`config.mk`:
```
export PLATFORM = asap7
export DESIGN_NAME = prefetch_queue
export DESIGN_NICKNAME = d
export VERILOG_FILES = /design/src/rtl/prefetch_pkg.sv /design/src/rtl/prefetch_queue_byte_fifo.sv /design/src/rtl/prefetch_queue.sv
export SDC_FILE = /design/constraint.sdc
export NUM_CORES = 1
export LEC_CHECK = 0
export BUFFER_PORTS_ARGS = -buffer_cell BUFx2_ASAP7_75t_R
export CAP_MARGIN = 20
export CORE_ASPECT_RATIO = 0.5
export CORE_MARGIN = 1
export CORE_UTILIZATION = 30
export CORNER = BC
export CTS_CLUSTER_DIAMETER = 25
export DETAILED_ROUTE_END_ITERATION = 8
export PLACE_DENSITY = 0.56
export RECOVER_POWER = 100
export SLEW_MARGIN = 10
export SYNTH_ARGS = -nofsm -noshare
export SYNTH_HDL_FRONTEND = slang
export SYNTH_SLANG_ARGS = --single-unit
```
`constraint.sdc`:
```
# times in ps, capacitances in fF
create_clock -name clk -period 350 [get_ports clk]
set_input_delay 17.5 -clock clk [delete_from_list [all_inputs] [get_ports clk]]
set_output_delay 17.5 -clock clk [all_outputs]
set_load 0.5 [all_outputs]
```
`src/rtl/prefetch_pkg.sv`:
```
// Shared types and sizing helpers for the instruction prefetch queue.
package prefetch_pkg;

  typedef enum logic [1:0] {
    IDLE     = 2'd0,
    BUS_WAIT = 2'd1,
    DISCARD  = 2'd2
  } state_e;

  localparam int DEPTH_DEFAULT  = 6;
  localparam int ADDR_W_DEFAULT = 16;

  function automatic int cnt_w(input int depth);
    return $clog2(depth + 1);
  endfunction

endpackage

```
`src/rtl/prefetch_queue_byte_fifo.sv`:
```
// Circular byte buffer with push/pop/clear; clear has priority over push and pop.
module byte_fifo
  import prefetch_pkg::*;
#(
  parameter int DEPTH = DEPTH_DEFAULT,
  parameter int CNT_W = cnt_w(DEPTH)
) (
  input  logic             clk,
  input  logic             reset_n,
  input  logic             clear,
  input  logic             push,
  input  logic [7:0]       wdata,
  input  logic             pop,
  output logic [7:0]       rdata,
  output logic [CNT_W-1:0] count
);

  localparam int IDX_W = (DEPTH > 1) ? $clog2(DEPTH) : 1;

  logic [7:0]       mem_q [DEPTH];
  logic [IDX_W-1:0] rd_q, rd_d;
  logic [IDX_W-1:0] wr_q, wr_d;
  logic [CNT_W-1:0] cnt_q, cnt_d;

  function automatic logic [IDX_W-1:0] idx_inc(input logic [IDX_W-1:0] idx);
    return (idx == IDX_W'(DEPTH - 1)) ? '0 : idx + IDX_W'(1);
  endfunction

  always_comb begin
    rd_d  = rd_q;
    wr_d  = wr_q;
    cnt_d = cnt_q;
    if (clear) begin
      rd_d  = '0;
      wr_d  = '0;
      cnt_d = '0;
    end else begin
      if (push) wr_d = idx_inc(wr_q);
      if (pop)  rd_d = idx_inc(rd_q);
      case ({push, pop})
        2'b10:   cnt_d = cnt_q + CNT_W'(1);
        2'b01:   cnt_d = cnt_q - CNT_W'(1);
        default: cnt_d = cnt_q;
      endcase
    end
  end

  always_ff @(posedge clk or negedge reset_n) begin
    if (!reset_n) begin
      rd_q  <= '0;
      wr_q  <= '0;
      cnt_q <= '0;
    end else begin
      rd_q  <= rd_d;
      wr_q  <= wr_d;
      cnt_q <= cnt_d;
    end
  end

  always_ff @(posedge clk or negedge reset_n) begin
    if (!reset_n) begin
      for (int i = 0; i < DEPTH; i++) mem_q[i] <= '0;
    end else if (push && !clear) begin
      mem_q[wr_q] <= wdata;
    end
  end

  assign rdata = mem_q[rd_q];
  assign count = cnt_q;

endmodule

```
`src/rtl/prefetch_queue.sv`:
```
// Instruction prefetch queue: runs a fetch pointer ahead of the execution IP
// and buffers returned bytes for the decoder.
//   state    | meaning
//   IDLE     | no request outstanding; issue one if a slot is free
//   BUS_WAIT | request outstanding, returned byte will be queued
//   DISCARD  | request outstanding across a flush, returned byte is dropped
module prefetch_queue
  import prefetch_pkg::*;
#(
  parameter int DEPTH  = DEPTH_DEFAULT,
  parameter int ADDR_W = ADDR_W_DEFAULT
) (
  input  logic              clk,
  input  logic              reset_n,
  input  logic              flush,
  input  logic [ADDR_W-1:0] flush_addr,
  output logic              mem_req,
  output logic [ADDR_W-1:0] mem_addr,
  input  logic              mem_ack,
  input  logic [7:0]        mem_rdata,
  output logic              q_valid,
  output logic [7:0]        q_byte,
  output logic [ADDR_W-1:0] q_ip,
  input  logic              q_pop,
  output logic [3:0]        q_count
);

  localparam int CNT_W = cnt_w(DEPTH);

  state_e            state_q, state_d;
  logic              req_q, req_d;
  logic [ADDR_W-1:0] addr_q, addr_d;
  logic [ADDR_W-1:0] fetch_q, fetch_d;
  logic [ADDR_W-1:0] ip_q, ip_d;
  logic [CNT_W-1:0]  fifo_count;
  logic              fifo_push, fifo_pop;

  always_comb begin
    state_d   = state_q;
    req_d     = req_q;
    addr_d    = addr_q;
    fetch_d   = fetch_q;
    ip_d      = ip_q;
    fifo_push = 1'b0;
    fifo_pop  = q_pop && q_valid && !flush;

    if (fifo_pop) ip_d = ip_q + ADDR_W'(1);

    case (state_q)
      IDLE: begin
        if (!flush && (fifo_count < CNT_W'(DEPTH))) begin
          req_d   = 1'b1;
          addr_d  = fetch_q;
          state_d = BUS_WAIT;
        end
      end
      BUS_WAIT: begin
        if (mem_ack) begin
          req_d   = 1'b0;
          state_d = IDLE;
          if (!flush) begin
            fifo_push = 1'b1;
            fetch_d   = fetch_q + ADDR_W'(1);
          end
        end else if (flush) begin
          state_d = DISCARD;
        end
      end
      DISCARD: begin
        if (mem_ack) begin
          req_d   = 1'b0;
          state_d = IDLE;
        end
      end
      default: begin
        req_d   = 1'b0;
        state_d = IDLE;
      end
    endcase

    // Flush overrides any pointer update from the same cycle.
    if (flush) begin
      fetch_d = flush_addr;
      ip_d    = flush_addr;
    end
  end

  always_ff @(posedge clk or negedge reset_n) begin
    if (!reset_n) begin
      state_q <= IDLE;
      req_q   <= 1'b0;
      addr_q  <= '0;
      fetch_q <= '0;
      ip_q    <= '0;
    end else begin
      state_q <= state_d;
      req_q   <= req_d;
      addr_q  <= addr_d;
      fetch_q <= fetch_d;
      ip_q    <= ip_d;
    end
  end

  byte_fifo #(
    .DEPTH(DEPTH),
    .CNT_W(CNT_W)
  ) u_fifo (
    .clk    (clk),
    .reset_n(reset_n),
    .clear  (flush),
    .push   (fifo_push),
    .wdata  (mem_rdata),
    .pop    (fifo_pop),
    .rdata  (q_byte),
    .count  (fifo_count)
  );

  assign mem_req  = req_q;
  assign mem_addr = addr_q;
  assign q_ip     = ip_q;
  assign q_valid  = (fifo_count != '0);
  assign q_count  = 4'(fifo_count);

endmodule
```
==> results of run 1 <==
## registers in the layout, summed over array words and instances (netlist names)
name	flops
state_q	2
u_fifo.mem_q	48
u_fifo.wr_q	3
u_fifo.rd_q	3
mem_req	1
u_fifo.count	3
fetch_q	16
q_ip	16
mem_addr	16
## power groups by stage
stage / Clock (mW) / Combinational (mW) / Sequential (mW)
after floorplan: 0 / 0.414 / 0.614
after global placement: 0 / 0.547 / 0.626
after detailed placement: 0 / 0.548 / 0.626
after CTS: 0.304 / 0.558 / 0.617
after global routing: 0.319 / 0.582 / 0.623
final: 0.300 / 0.548 / 0.617
## layout by cell type (no fill, tap or decap), types with 11 or more instances in the layout
cell type | netlist | layout
OA211x2 | 12 | 12
XNOR2x2 | 18 | 18
INVx1 | 59 | 60
NAND2x1 | 51 | 51
TIEHIx1 | 1 | 108
NOR2x1 | 50 | 50
OR3x1 | 17 | 17
AND3x1 | 12 | 12
OR4x1 | 11 | 11
AO21x1 | 81 | 81
OAI21x1 | 25 | 25
OA21x2 | 20 | 20
OR2x2 | 11 | 11
BUFx8 | 0 | 11
BUFx2 | 19 | 106
DFFASRHQNx1 | 108 | 108
AND2x2 | 18 | 18
## metal layers
layer | track usage, % | part of all wire (%) | vias up
M1 | - | - | 2147
M2 | 14.4 | 41 | 3288
M3 | 12.6 | 49 | 270
M4 | 2.31 | 6.5 | 68
M5 | 1.54 | 2.8 | 0
M6 | 0 | 0 | 0
M7 | 0 | 0 | -
## final timing paths
check                                     from                to  slack [ps]  cells past startpoint
worst min-delay path                   mem_ack        state_q[1]           4                      3
worst max-delay path            u_fifo.rd_q[1]         q_byte[5]          76                      6
worst max register to register      state_q[0]   u_fifo.count[2]         115                      9
min in group asynchronous              reset_n        state_q[1]           6                      1
worst min register to register         mem_req           mem_req          49                      2
max in group asynchronous              reset_n  u_fifo.mem_q[20]         194                      2
## final cells by class
class                           count  area (sq um)
Tie cell                          109          4.77
Tap cell                           86          2.51
Fill cell                        1283           175
Sequential cell                   108          40.9
Clock inverter                      2         0.146
Timing Repair Buffer              108          7.90
Inverter                           61          2.68
Multi-Input combinational cell    363          36.1
Clock buffer                       11          1.92
## critical path, cell delays in order (launching register included)
cell and delay, ps:
DFFASRHQNx1 74, BUFx2 42, NAND2x1 9, OA211x2 27
AO21x1 16, AO32x1 24, BUFx2 15
## stage by stage
stage	setup WS (ps)	util, %	hold WS [ps]	cell area (sq um)
6_report	76.0	35.6	3.54	96.9
5_1_grt	63.5	35.6	1.97	96.9
4_1_cts	82.6	35.7	0.989	97.0
3_5_place_dp	119	34.1	33.8	92.8
3_3_place_gp	122	34.1	33.8	92.8
2_1_floorplan	134	-	0.597	87.6
## kinds of logic (layout without fill, tap and decap cells)
group                      count (synthesis)  count (layout)  share of synthesized area [%]
and+or+nand+nor                          187             187                           20.4
AOI/OAI and AO/OA                        148             148                           17.7
DFF                                      108             108                           49.4
buffers and inverters                     95             182                           7.00
xor gates and xnor gates                  26              26                           5.07
adders and majority gates                  2               2                          0.405
other                                      2             109                          0.106
## timing repair
item,4_1_cts,5_1_grt
hold buffers,30,0
endpoints found under the hold margin,78,0
resized for setup,0,0
==> impl_metrics.py, run 1 <==
metrics = {
    "synth": {
        "yosys-top-cells-area": "DFFASRHQNx1, AO21x1, NAND2x1, NOR2x1, OAI21x1",
        "ys_seq_elements": 108,
        "synth_ff_type": "DFFASRHQNx1",
        "ys_seq_area_share_pct": 49.4,
        "syn_inst": 568,
        "yosys_warnings": 1,
        "mappedNetlistArea_sq_um": 82.9,
        "syn_area_per_cell_sq_um": 0.146,
        "synth_top_area_share_pct": 49.4,
        "async_flop_share_pct": 100,
        "yosysMostFrequentCell": "DFFASRHQNx1",
        "yosys-top-cells-count": "DFFASRHQNx1, AO21x1, INVx1, NAND2x1, NOR2x1",
        "yosysTopAreaCell": "DFFASRHQNx1",
        "yosysUniqueCellTypes": 29,
    },
    "clock_network": {
        "clockBufferDepth": 2,
        "clkTransAtPathRegs_ps": 15,
        "clk_latency_ps": 44,
        "cts_setup_buffers": 0,
        "cts_tree": "done",
        "cts_buffers": 9,
        "numClockSinks": 108,
        "cts-root-buf": "BUFx8",
        "htree_num_levels": 3,
    },
    "run_status": {
        "status": "complete, no violations",
    },
    "timing": {
        "fmax_ghz": 3.65,
        "final.setup.tns_ps": 0,
        "worst_pin_slew_ps": 206,
        "setup_violations": 0,
        "rsz0062_at_grt": "false",
        "finalMaxSlewViolations": 0,
        "relSlewSlack_pct": 35.6,
        "skew_ps": 2.73,
        "hold_viol_final": 0,
        "period_needed_ps": 274,
        "finalCritPeriodShare_pct": 78.3,
    },
    "layout": {
        "drive_gt1_share_pct": 27.4,
        "instances_no_fill": 848,
        "antennaDiodeCount": 0,
        "fin_nets": 790,
        "syn_to_final_growth_pct": 16.9,
    },
    "placed_design": {
        "hpwl_mm": 1.21,
        "port_buffers": 73,
        "gp_congestion": 0.518,
        "placed_cells": 805,
    },
    "worst_setup_path": {
        "crit_path_max_fanout": 16,
        "crit_path_end_kind": "output port",
        "crit_arrival_ps": 257,
        "start_kind": "flop",
        "cp.required_ps": 333,
        "worstSetupPathType": "flop to output port",
    },
    "detailed_routing": {
        "drc": 0,
        "vias": 5773,
        "wl_m4_um": 116,
        "dr.pass1.iters": 2,
        "ant_nets": 0,
        "m3_length_um": 880,
        "viasPerCell": 6.81,
        "drt-total-wl_mm": 1.78,
        "drtIter0Drc": 123,
        "wl_per_cell_um": 2.10,
        "m2_length_um": 733,
    },
    "floorplanning": {
        "io_pins": 75,
        "die_width_um": 25.5,
        "die_h_um": 13.8,
        "core_area_sq_um": 272,
        "start_util_pct": 30.5,
        "row_count": 43,
        "die-area_sq_um": 351,
    },
    "power": {
        "p_seq_share_pct": 42.1,
        "combPwrFrac_pct": 37.4,
        "p_int_uw": 985,
        "clkPwrFrac_pct": 20.5,
        "peakVddDrop_uv": 5640,
        "power.density_nw_per_um2": 15100,
        "fin_total_pwr_mw": 1.46,
        "p_leak_nw": 47.5,
        "p_sw_uw": 479,
        "power.share.switching_pct": 32.7,
    },
    "grt": {
        "grt_max_degree": 59,
        "grt_pass1_wl_mm": 2.80,
        "track_usage_pct": 6.32,
        "grt_pass1_vias": 5367,
        "grt.overflow.total": 0,
    },
    "flow_run": {
        "cap_violations": 0,
    },
    "hold_path": {
        "hold_class": "input port to flop",
    },
}
Power figures use the tool's default switching activity.
==> inputs of run 2 (changes only) <==
Clock period 350 ps to 270 ps, I/O delays scaled along.
==> run 2 against run 1 <==
Compared with the run above:
- the run now ends with hold timing unresolved
- worst setup slack lost 60 ps
- non-clock buffer count increased by 26
- via count grew 0.74%
==> impl_metrics.py, run 2 (same netlist as run 1, synthesis figures left out) <==
metrics = {
    "timing": {
        "worst_pin_slew_ps": 204,
        "rsz0062_at_grt": "false",
        "fmax_ghz": 3.93,
        "period_needed_ps": 254,
        "relSlewSlack_pct": 36.3,
        "skew_ps": 3.26,
        "final.setup.tns_ps": 0,
        "finalMaxSlewViolations": 0,
        "fin_hold_ws_ps": -4.01,
        "hold_viol_final": 5,
        "setup_violations": 0,
        "finalCritPeriodShare_pct": 94.2,
    },
    "floorplanning": {
        "start_util_pct": 30.5,
        "die_width_um": 25.5,
        "die-area_sq_um": 351,
        "core_area_sq_um": 272,
        "io_pins": 75,
        "row_count": 43,
        "die_h_um": 13.8,
    },
    "detailed_routing": {
        "wl_m4_um": 133,
        "viasPerCell": 6.63,
        "drc": 0,
        "drt-total-wl_mm": 1.83,
        "drtIter0Drc": 163,
        "wl_per_cell_um": 2.09,
        "dr.pass1.iters": 4,
        "vias": 5816,
        "m3_length_um": 908,
        "m2_length_um": 738,
        "ant_nets": 0,
    },
    "power": {
        "p_leak_nw": 49.4,
        "p_int_mw": 1.33,
        "combPwrFrac_pct": 37.0,
        "clkPwrFrac_pct": 22.5,
        "power.share.switching_pct": 32.2,
        "peakVddDrop_uv": 6480,
        "p_sw_uw": 633,
        "power.density_nw_per_um2": 19800,
        "fin_total_pwr_mw": 1.96,
        "p_seq_share_pct": 40.5,
    },
    "hold_path": {
        "hold_class": "input port to asynchronous set/reset pin",
    },
    "grt": {
        "grt_max_degree": 57,
        "grt_pass1_vias": 5527,
        "grt.overflow.total": 0,
        "track_usage_pct": 6.56,
        "grt_pass1_wl_mm": 2.89,
    },
    "layout": {
        "largest_reg_flops": 48,
        "fin_nets": 816,
        "final_common_cell": "BUFx2",
        "most-common-layout-cells": "BUFx2, DFFASRHQNx1, TIEHIx1",
        "drive_gt1_share_pct": 30.1,
        "syn_to_final_growth_pct": 19.9,
        "top_register": "u_fifo.mem_q",
        "antennaDiodeCount": 0,
        "fill_cells": 1372,
        "seq_area_sq_um": 40.9,
        "multi_input_area_sq_um": 36.1,
    },
    "clock_network": {
        "clkTransAtPathRegs_ps": 15,
        "cts_setup_buffers": 0,
        "htree_num_levels": 3,
        "cts_buffers": 9,
        "cts_tree": "done",
        "clockBufferDepth": 2,
        "cts-root-buf": "BUFx8",
        "numClockSinks": 108,
        "clk_latency_ps": 45,
    },
    "placed_design": {
        "gp_congestion": 0.522,
        "port_buffers": 73,
        "hpwl_mm": 1.25,
    },
    "worst_setup_path": {
        "crit_path_end_kind": "output port",
        "cp.required_ps": 257,
        "crit_path_max_fanout": 16,
        "crit_arrival_ps": 241,
        "start_kind": "flop",
        "worstSetupPathType": "flop to output port",
    },
    "run_status": {
        "status": "complete, but fails checks",
        "violations": "hold timing",
    },
    "flow_run": {
        "cap_violations": 0,
    },
}
[run 2: cell count changes in the layout (fill, tap and decap cells not counted)]
| cell | before | now |
|---|---|---|
| BUFx2 | 106 | 130 |
| BUFx3 | 2 | 6 |
| BUFx12 | 0 | 2 |
| BUFx8 | 11 | 10 |
| INVx3 | 2 | 1 |
| INVx5 | 0 | 1 |
[run 2: path summary, 6_finish.rpt]
path	startpoint	to	slack [ps]	cells past startpoint
min in group clk	mem_rdata[6]	u_fifo.mem_q[22]	3	3
min reg2reg	mem_req	mem_req	49	2
min	reset_n	state_q[0]	-4	2
max	u_fifo.rd_q[0]	q_byte[4]	16	5
max reg2reg	state_q[0]	u_fifo.count[2]	36	9
max in group asynchronous	reset_n	u_fifo.mem_q[33]	151	3
[run 2: power groups by stage]
stage          Clock, mW  Sequential (mW)  Combinational (mW)
6_report           0.442            0.796               0.727
5_1_grt            0.468            0.805               0.772
4_1_cts            0.450            0.796               0.741
3_5_place_dp           0            0.808               0.722
3_3_place_gp           0            0.807               0.721
2_1_floorplan          0            0.796               0.537
[run 2: layout make-up]
class / instances / area share (%)
tie: 109 / 4.80
timing repair buffer: 134 / 9.92
clock buffer: 14 / 2.38
clock inverter: 2 / 0.176
inverter: 61 / 2.70
tap: 86 / 2.52
sequential: 108 / 41.2
multi-input combinational: 363 / 36.3
[run 2: layer usage]
layer	vias up	global-route usage, %	share of wire (%)
M7	-	0	0
M1	2203	-	-
M4	71	2.58	7.3
M3	262	13.2	50
M2	3280	14.8	40
M6	0	0	0
M5	0	1.48	2.8
[run 2: critical path, stage by stage, from the launching register on]
cell	delay (ps)
DFFASRHQNx1	43
INVx1	42
OA211x2	51
AO21x1	16
AO32x1	24
BUFx2	15
[run 2: what timing repair did]
item	CTS	global route
hold endpoints to repair	110	1
hold buffers	44	1
resized for setup	0	0
[run 2: metrics by stage]
stage               area [sq um]  util (%)  instances  worst slack, ps
floorplan                   87.6         -        675             53.7
global placement            93.7      34.5        816             45.7
detailed placement          93.7      34.5        816             40.3
CTS                         99.5      36.6        876             14.5
global route                99.3      36.5        877             4.60
finish                      99.3      36.5        877             15.6
